## src/rtl/video_frame_stats.sv

```systemverilog
// Inline AXI4-Stream register slice that also measures each passing frame:
// width, height, component-0 sum/min/max and a ragged-line error flag.
module video_frame_stats #(
   parameter  int PX_WIDTH    = 10,
   parameter  int TDATA_WIDTH = 32,
   parameter  int CNT_WIDTH   = 12,
   localparam int SUM_WIDTH   = PX_WIDTH + 2*CNT_WIDTH
) (
   input  logic                   clk_i,
   input  logic                   rst_n_i,
   input  logic [TDATA_WIDTH-1:0] video_i_tdata,
   input  logic                   video_i_tvalid,
   input  logic                   video_i_tlast,
   input  logic                   video_i_tuser,
   output logic                   video_i_tready,
   output logic [TDATA_WIDTH-1:0] video_o_tdata,
   output logic                   video_o_tvalid,
   output logic                   video_o_tlast,
   output logic                   video_o_tuser,
   input  logic                   video_o_tready,
   output logic                   stats_valid_o,
   output logic [CNT_WIDTH-1:0]   frame_width_o,
   output logic [CNT_WIDTH-1:0]   frame_height_o,
   output logic [SUM_WIDTH-1:0]   px_sum_o,
   output logic [PX_WIDTH-1:0]    px_min_o,
   output logic [PX_WIDTH-1:0]    px_max_o,
   output logic                   frame_err_o,
   output logic [15:0]            frame_cnt_o
);

   typedef enum logic {WAIT_SOF, IN_FRAME} state_t;

   state_t                 state_q;
   logic [TDATA_WIDTH-1:0] data_q;
   logic                   vld_q, last_q, user_q;
   logic [CNT_WIDTH-1:0]   px_cnt_q, line_cnt_q, width_ref_q;
   logic [SUM_WIDTH-1:0]   sum_q;
   logic [PX_WIDTH-1:0]    min_q, max_q;
   logic                   err_q;

   logic                   stats_vld_q, frame_err_q;
   logic [CNT_WIDTH-1:0]   frame_width_q, frame_height_q;
   logic [SUM_WIDTH-1:0]   px_sum_q;
   logic [PX_WIDTH-1:0]    px_min_q, px_max_q;
   logic [15:0]            frame_cnt_q;

   logic                   beat;
   logic [PX_WIDTH-1:0]    px;
   logic                   px_sat, line_sat;
   logic [CNT_WIDTH-1:0]   px_inc_d, line_inc_d;
   logic [SUM_WIDTH:0]     sum_ext;
   logic [SUM_WIDTH-1:0]   sum_d;

   assign video_i_tready = !vld_q || video_o_tready;
   assign beat           = video_i_tvalid && video_i_tready;
   assign px             = video_i_tdata[PX_WIDTH-1:0];

   // Counters and the accumulator stick at all-ones instead of wrapping.
   always_comb begin
      px_sat     = &px_cnt_q;
      line_sat   = &line_cnt_q;
      px_inc_d   = px_sat   ? px_cnt_q   : px_cnt_q + 1'b1;
      line_inc_d = line_sat ? line_cnt_q : line_cnt_q + 1'b1;
      sum_ext    = {1'b0, sum_q} + {{(SUM_WIDTH+1-PX_WIDTH){1'b0}}, px};
      sum_d      = sum_ext[SUM_WIDTH] ? {SUM_WIDTH{1'b1}} : sum_ext[SUM_WIDTH-1:0];
   end

   always_ff @(posedge clk_i) begin
      if (!rst_n_i) begin
         state_q        <= WAIT_SOF;
         data_q         <= '0;
         vld_q          <= 1'b0;
         last_q         <= 1'b0;
         user_q         <= 1'b0;
         px_cnt_q       <= '0;
         line_cnt_q     <= '0;
         width_ref_q    <= '0;
         sum_q          <= '0;
         min_q          <= '0;
         max_q          <= '0;
         err_q          <= 1'b0;
         stats_vld_q    <= 1'b0;
         frame_err_q    <= 1'b0;
         frame_width_q  <= '0;
         frame_height_q <= '0;
         px_sum_q       <= '0;
         px_min_q       <= '0;
         px_max_q       <= '0;
         frame_cnt_q    <= '0;
      end else begin
         stats_vld_q <= 1'b0;
         if (video_i_tready) begin
            vld_q <= video_i_tvalid;
            if (video_i_tvalid) begin
               data_q <= video_i_tdata;
               last_q <= video_i_tlast;
               user_q <= video_i_tuser;
            end
         end

         if (beat) begin
            if (video_i_tuser) begin
               if (state_q == IN_FRAME && line_cnt_q != '0) begin
                  frame_width_q  <= width_ref_q;
                  frame_height_q <= line_cnt_q;
                  px_sum_q       <= sum_q;
                  px_min_q       <= min_q;
                  px_max_q       <= max_q;
                  frame_err_q    <= err_q || (px_cnt_q != '0);
                  stats_vld_q    <= 1'b1;
                  frame_cnt_q    <= frame_cnt_q + 16'd1;
               end
               // SOF with tlast is a complete one-pixel first line.
               state_q     <= IN_FRAME;
               px_cnt_q    <= video_i_tlast ? CNT_WIDTH'(0) : CNT_WIDTH'(1);
               line_cnt_q  <= video_i_tlast ? CNT_WIDTH'(1) : CNT_WIDTH'(0);
               width_ref_q <= video_i_tlast ? CNT_WIDTH'(1) : CNT_WIDTH'(0);
               sum_q       <= {{(SUM_WIDTH-PX_WIDTH){1'b0}}, px};
               min_q       <= px;
               max_q       <= px;
               err_q       <= 1'b0;
            end else if (state_q == IN_FRAME) begin
               sum_q <= sum_d;
               if (px < min_q) min_q <= px;
               if (px > max_q) max_q <= px;
               if (px_sat) err_q <= 1'b1;
               if (video_i_tlast) begin
                  px_cnt_q   <= '0;
                  line_cnt_q <= line_inc_d;
                  if (line_sat) err_q <= 1'b1;
                  if (width_ref_q == '0)
                     width_ref_q <= px_inc_d;
                  else if (width_ref_q != px_inc_d)
                     err_q <= 1'b1;
               end else begin
                  px_cnt_q <= px_inc_d;
               end
            end
         end
      end
   end

   assign video_o_tdata  = data_q;
   assign video_o_tvalid = vld_q;
   assign video_o_tlast  = last_q;
   assign video_o_tuser  = user_q;
   assign stats_valid_o  = stats_vld_q;
   assign frame_width_o  = frame_width_q;
   assign frame_height_o = frame_height_q;
   assign px_sum_o       = px_sum_q;
   assign px_min_o       = px_min_q;
   assign px_max_o       = px_max_q;
   assign frame_err_o    = frame_err_q;
   assign frame_cnt_o    = frame_cnt_q;

endmodule

```

## config.mk

```make
export PLATFORM = asap7
export DESIGN_NAME = video_frame_stats
export DESIGN_NICKNAME = d
export VERILOG_FILES = /design/src/rtl/video_frame_stats.sv
export SDC_FILE = /design/constraint.sdc
export NUM_CORES = 1
export LEC_CHECK = 0
export BUFFER_PORTS_ARGS = -buffer_cell BUFx2_ASAP7_75t_R
export CAP_MARGIN = 0
export CORE_ASPECT_RATIO = 0.9
export CORE_MARGIN = 1
export CORE_UTILIZATION = 50
export CORNER = TC
export DETAILED_ROUTE_END_ITERATION = 16
export GPL_TIMING_DRIVEN = 0
export MAX_ROUTING_LAYER = M5
export PLACE_DENSITY = 0.76
export SYNTH_ARGS = -nofsm -noshare
export SYNTH_HDL_FRONTEND = slang
export SYNTH_SLANG_ARGS = --single-unit
```

## constraint.sdc

```tcl
# times in ps, capacitances in fF
create_clock -name clk_i -period 560 [get_ports clk_i]
set_input_delay 84 -clock clk_i [delete_from_list [all_inputs] [get_ports clk_i]]
set_output_delay 84 -clock clk_i [all_outputs]
set_load 1 [all_outputs]
```

==> out/results.tsv, run 1 <==
stage	metric	value	unit
sta	fin crit share	80.1	%
power	PwrDens	5430	mW/mm²
power	worst IR drop on VDD	2.26	mV
sta	fmax	2230	MHz
detailed_routing	DR WL/cell	2.36	µm
clock_tree	Num Clock Sinks	223	
detailed_routing	First-pass DRT Iterations	6	
detailed_routing	number of routed nets with antenna violations	0	
sta	worst rel slew slack	62.1	%
sta	setup slack after layout	111	ps
sta	Final Hold Viols	0	
synth	top_reg_cell synth	DFFHQNx1	
synth	Cell Area, Synth	166	µm²
sta	RSZ-0062 raised after global routing	no	
clock_tree	maximum buffer depth of the clock tree	3	
synth	#FFs+latches synth	223	
global_route	Tot GR Track Use	14.7	%
clock_tree	Root Driver	BUFx4	
cells_and_area	Design Area, Final	188	µm²
critical_path	CP Class	flip-flop to flip-flop	
clock_tree	CTS tree	done	
placed_design	Post-DP HPWL	2920	µm
synth	Gate Count Post-Synth	1325	
critical_path	Critical Path Sink	frame_cnt_o[15]	
clock_tree	Post-CTS Setup Bufs	0	
die	Site Rows	63	
synth	ys async rst share	0	%
run	MaxCap Viol Count	0	
cells_and_area	synthesis-to-layout area growth	13.4	%
cells_and_area	share of cells above drive strength 1	43.8	%
synth	synth unique cells	37	
clock_tree	Reg clk slew, reported paths	16	ps
critical_path	Critical Path RT	642	ps
die	Die Ht	19.3	µm
cells_and_area	nets	1558	
critical_path	reg2reg start	video_o_tvalid	
sta	fin crit period	449	ps
critical_path	Crit. End Element	flip-flop	
synth	Seq/Total Area, Yosys	39.3	%
global_route	largest net degree at the start of global routing	13	
critical_path	CP Max Fanout	6	
global_route	gr ovfl total	0	
die	IO Pins	170	
critical_path	crit path launch	video_o_tvalid	
detailed_routing	routed wire length	3930	µm
hold_path	HP Class	primary input to flip-flop	
clock_tree	hold buffers post-CTS	0	
power	Pleak	0.183	µW
outcome	status	finished, final reports clean	
detailed_routing	Post-route DRC	0	
synth	YS warnings	1	
placed_design	Cell Area, Placed	181	µm²
sta	Tightest Pin Transition	121	ps
clock_tree	# H-tree levels	1	
cells_and_area	antenna cell count	0	
hold_path	worst hold stages	3	
power	Total Power	1020	µW
placed_design	I/O Buffers	165	
sta	setup violators final	0	
die	die area	408	µm²
sta	number of max-slew violations in the final report	0	
critical_path	critical path arrival	531	ps
critical_path	Worst Setup Start Kind	flip-flop	
die	Initial Util	50.9	%
die	die width	21.2	µm
global_route	first-pass GRT wire length	5940	µm
synth	syn avg cell area	0.125	µm²
synth	Syn Nets	1364	
clock_tree	Resized Gates After CTS	0	
placed_design	Final GP Congestion	0.671	
detailed_routing	post-DR vias/cell	7.70	
critical_path	end of the worst register-to-register path	frame_cnt_o[15]	
die	core area	325	µm²
cells_and_area	Fillers	1707	
clock_tree	number of buffers created by CTS	27	
placed_design	dpl ws	72.0	ps
critical_path	reg2reg setup slack	111	ps
cells_and_area	multi-input logic area	85.1	µm²
sta	Worst Skew	7.11	ps
detailed_routing	Vias	12800	
critical_path	R2R depth	9	
cells_and_area	Register Area	65.0	µm²
sta	setup TNS	0	ps
detailed_routing	Detailed Route Iter0 Violations	290	
global_route	number of global-route vias before repair	11600	
clock_tree	Clock Latency Late Sink	100	ps
[area by class of cell]
class / instances / area share, %
Sequential cell: 223 / 34.6
Clock buffer: 45 / 3.33
Multi-Input combinational cell: 812 / 45.3
Clock inverter: 3 / 0.132
Timing Repair Buffer: 165 / 6.41
Inverter: 197 / 4.59
Tap cell: 126 / 1.96
Buffer: 93 / 3.63
[per-stage QoR]
step / hold slack [ps] / utilization [%] / instances
2_1_floorplan: 51.1 / - / 1325
3_3_place_gp: 55.1 / 55.8 / 1616
4_1_cts: 3.88 / 57.8 / 1664
6_report: 6.96 / 57.8 / 1664
5_1_grt: 2.14 / 57.8 / 1664
3_5_place_dp: 54.6 / 55.8 / 1616
[Yosys cell counts, types with 8 or more instances]
cell type / instances / area, µm²
DFFHQNx1: 223 / 65.0
INVx1: 197 / 8.62
OA211x2: 148 / 17.3
NAND2x1: 108 / 9.45
OR3x1: 92 / 8.05
BUFx2: 91 / 6.63
OA21x2: 61 / 6.23
AO21x1: 56 / 4.90
OR2x2: 54 / 4.72
AND2x2: 39 / 3.41
XNOR2x2: 34 / 5.45
NOR2x1: 32 / 2.80
AND3x1: 26 / 2.27
AOI21x1: 21 / 2.45
OR4x1: 21 / 2.14
OAI21x1: 18 / 2.10
AND4x1: 16 / 1.63
MAJx2: 13 / 1.71
OR5x1: 12 / 1.40
AO32x1: 10 / 1.17
OAI22x1: 10 / 1.46
XOR2x2: 9 / 1.44
AO22x1: 8 / 1.05
[kinds of logic after synthesis]
logic type	share of synthesized area [%]
xor+xnor	4.27
flops	39.3
fa+ha+maj	1.15
compound gates	23.7
simple gates	22.2
buf+inv	9.32
[flip-flops by register name, summed over array words and instances (netlist names), 12 cells and up]
| name | cells |
|---|---|
| px_sum_o | 34 |
| line_cnt_q | 12 |
| width_ref_q | 12 |
| sum_q | 34 |
| video_o_tdata | 32 |
| px_cnt_q | 12 |
| frame_height_o | 12 |
| frame_width_o | 12 |
| frame_cnt_o | 16 |
[how the worst min path moves through the flow]
stage / start / end / slack (ps)
floorplan: err_q / err_q / 51
global placement: err_q / err_q / 55
detailed placement: err_q / err_q / 55
CTS: video_i_tvalid / video_o_tvalid / 4
global route: video_i_tvalid / video_o_tvalid / 2
finish: video_i_tvalid / video_o_tvalid / 7
[placed cells by master (no fill, tap or decap), types with 3 or more instances in the layout]
| master | count |
|---|---|
| BUFx4 | 3 |
| BUFx4f | 7 |
| OAI22x1 | 10 |
| AO22x1 | 8 |
| AOI21x1 | 21 |
| AND4x1 | 16 |
| NOR2x1 | 32 |
| OA211x2 | 148 |
| NAND2x1 | 108 |
| BUFx2 | 266 |
| OR2x2 | 54 |
| XOR2x2 | 9 |
| XNOR2x2 | 34 |
| DFFHQNx1 | 223 |
| AND2x2 | 39 |
| OR5x1 | 12 |
| OA21x2 | 61 |
| OR4x1 | 21 |
| OR3x1 | 92 |
| AO21x1 | 56 |
| AO32x1 | 10 |
| INVx1 | 197 |
| BUFx8 | 24 |
| OA222x2 | 3 |
| AND3x1 | 26 |
| MAJx2 | 13 |
| OAI21x1 | 18 |
| AND5x1 | 4 |
[routing by layer]
layer / vias to the layer above / wire, µm / global-route usage [%]
M1: 4903 / - / -
M2: 6840 / 1520 / 26.6
M3: 886 / 1760 / 21.6
M4: 180 / 443 / 3.42
M5: 0 / 211 / 3.72
M6: 0 / 0 / -
M7: - / 0 / -
[power breakdown]
part	switching, µW	leakage (µW)	internal, µW	total (µW)
clock	171	0.00831	203	375
sequential	12.5	0.0493	491	504
combinational	71.7	0.125	69.6	141
[critical path, cell delays in order, from the launching register on]
cell and delay (ps):
DFFHQNx1 61, OAI21x1 30, OR5x1 61, OR4x1 59, OR4x1 55, OR2x2 33
OR4x1 46, OR2x2 35, OR3x1 33, AOI21x1 12
Power figures use the tool's default switching activity.
==> inputs of run 2 (changes only) <==
- clock period: 560 -> 440 ps (I/O delays scaled with it)
==> out/results.tsv, run 2 (synthesis results as in run 1) <==
stage	metric	value	unit	change
outcome	status	finished, final reports clean		unchanged
die	IO Pins	170		unchanged
sta	fin crit period	427	ps	was 449 ps
sta	fmax	2340	MHz	was 2230 MHz
detailed_routing	Vias	12800		about the same
clock_tree	Root Driver	BUFx4		unchanged
global_route	M3 GRT Util	21.6	%	about the same
power	worst IR drop on VDD	2.87	mV	was 2.26 mV
cells_and_area	commonest non-fill, non-tap cell in the layout	BUFx2		unchanged
sta	RSZ-0062 raised after global routing	no		unchanged
sta	Worst Skew	7.45	ps	was 7.11 ps
placed_design	Cells after DPL	1616		unchanged
cells_and_area	synthesis-to-layout area growth	13.6	%	was 13.4%
sta	setup violators final	0		unchanged
sta	number of max-slew violations in the final report	0		unchanged
die	die area	408	µm²	unchanged
detailed_routing	M4 Wirelength	443	µm	unchanged
sta	worst rel slew slack	68.0	%	was 62.1%
detailed_routing	Post-route DRC	0		unchanged
sta	Tightest Pin Transition	102	ps	was 121 ps
cells_and_area	Non-Filler Instances	1668		was 1664
detailed_routing	post-DR vias/cell	7.68		was 7.70
cells_and_area	antenna cell count	0		unchanged
global_route	Global Route M4 Usage	3.42	%	unchanged
critical_path	R2R depth	9		unchanged
clock_tree	Reg clk slew, reported paths	16	ps	about the same
placed_design	Post-DP HPWL	2920	µm	unchanged
detailed_routing	First-pass DRT Iterations	7		was 6
critical_path	CP Class	flip-flop to flip-flop		unchanged
detailed_routing	number of routed nets with antenna violations	0		unchanged
global_route	M2 Use GR	26.6	%	about the same
detailed_routing	routed wl M3	1750	µm	was 1760 µm
clock_tree	number of buffers created by CTS	27		unchanged
die	core area	325	µm²	unchanged
critical_path	Critical Path RT	523	ps	was 642 ps
cells_and_area	share of cells above drive strength 1	44.0	%	was 43.8%
global_route	Tot GR Track Use	14.7	%	about the same
die	Initial Util	50.9	%	unchanged
placed_design	I/O Buffers	165		unchanged
critical_path	CP Max Fanout	6		unchanged
sta	Final Hold Viols	0		unchanged
clock_tree	CTS tree	done		unchanged
global_route	gr ovfl total	0		unchanged
global_route	Top Usage Layer GRT	M2		unchanged
detailed_routing	Detailed Route Iter0 Violations	288		was 290
clock_tree	maximum buffer depth of the clock tree	3		unchanged
die	Die Ht	19.3	µm	unchanged
global_route	largest net degree at the start of global routing	13		unchanged
power	Pleak	0.183	µW	about the same
clock_tree	Num Clock Sinks	223		unchanged
die	die width	21.2	µm	unchanged
critical_path	Worst Setup Start Kind	flip-flop		unchanged
placed_design	Final GP Congestion	0.671		unchanged
clock_tree	Clock Latency Late Sink	101	ps	was 100 ps
detailed_routing	wire length on M2	1530	µm	was 1520 µm
cells_and_area	most frequent cells in the layout	267 x BUFx2, 223 x DFFHQNx1, 196 x INVx1, 148 x OA211x2, 108 x NAND2x1		was 266 x BUFx2, 223 x DFFHQNx1, 197 x INVx1, 148 x OA211x2, 108 x NAND2x1
sta	fin crit share	97.0	%	was 80.1%
clock_tree	# H-tree levels	1		unchanged
critical_path	Crit. End Element	flip-flop		unchanged
hold_path	HP Class	primary input to flip-flop		unchanged
die	Site Rows	63		unchanged
power	PwrDens	6910	mW/mm²	was 5430 mW/mm²
hold_path	worst hold stages	4		was 3
detailed_routing	routed wire length	3930	µm	about the same
global_route	number of global-route vias before repair	11600		about the same
detailed_routing	DR WL/cell	2.36	µm	about the same
run	MaxCap Viol Count	0		unchanged
global_route	first-pass GRT wire length	5950	µm	was 5940 µm
critical_path	reg2reg setup slack	13	ps	was 111 ps
cells_and_area	nets	1562		was 1558
critical_path	critical path arrival	509	ps	was 531 ps
sta	WHS	5.87	ps	was 6.96 ps
-- run 2: routing by layer --
metal	up-vias	part of all wire (%)
M7	-	0
M6	0	0
M5	0	5.3
M4	181	11
M3	872	45
M2	6851	39
M1	4911	-
-- run 2: final cells by class --
| cell class | instances | area, µm² |
|---|---|---|
| multi-input combinational | 812 | 85.1 |
| buffer | 93 | 6.81 |
| inverter | 197 | 8.63 |
| clock buffer | 45 | 6.25 |
| tap | 126 | 3.67 |
| clock inverter | 3 | 0.248 |
| timing repair buffer | 169 | 12.4 |
| fill | 1710 | 137 |
| sequential | 223 | 65.0 |
-- run 2: final timing paths --
check                                     from              end
worst max register to register  video_o_tvalid  frame_cnt_o[15]
worst max-delay path            video_o_tvalid  frame_cnt_o[15]
worst min-delay path            video_i_tvalid   video_o_tvalid
worst min register to register           err_q            err_q
-- run 2: worst max-delay path, stage by stage, from the launching register on --
cell,delay (ps)
DFFHQNx1,61
OAI21x1,28
OR5x1,61
OR4x1,45
OR4x1,51
OR2x2,33
OR4x1,46
OR2x2,35
OR3x1,33
AOI21x1,12
-- run 2: repair_timing --
action / in CTS / in global routing
hold buffers: 1 / 0
hold endpoints to repair: 1 / 0
pin swaps: 1 / 1
gates resized for setup: 0 / 1
setup buffers: 1 / 2
endpoints found under the setup margin: 1 / 3
cloned: 0 / 0
-- run 2: stage by stage --
step | setup slack (ps) | total power, µW | TNS [ps] | cell area [µm²] | utilization [%]
after floorplan | 10.9 | 800 | 0 | 166 | -
after global placement | -28.3 | 838 | -207 | 181 | 55.8
after detailed placement | -30.0 | 839 | -249 | 181 | 55.8
after CTS | 9.66 | 1300 | 0 | 188 | 57.8
after global routing | 0.486 | 1330 | 0 | 188 | 57.9
final | 13.4 | 1300 | 0 | 188 | 57.9
-- run 2: power by group --
part | total (µW) | internal [µW] | switching [µW] | leakage [µW]
Combinational | 181 | 89.1 | 91.6 | 0.126
Sequential | 641 | 625 | 15.9 | 0.0493
Clock | 477 | 259 | 218 | 0.00831
Total | 1300 | 973 | 326 | 0.183
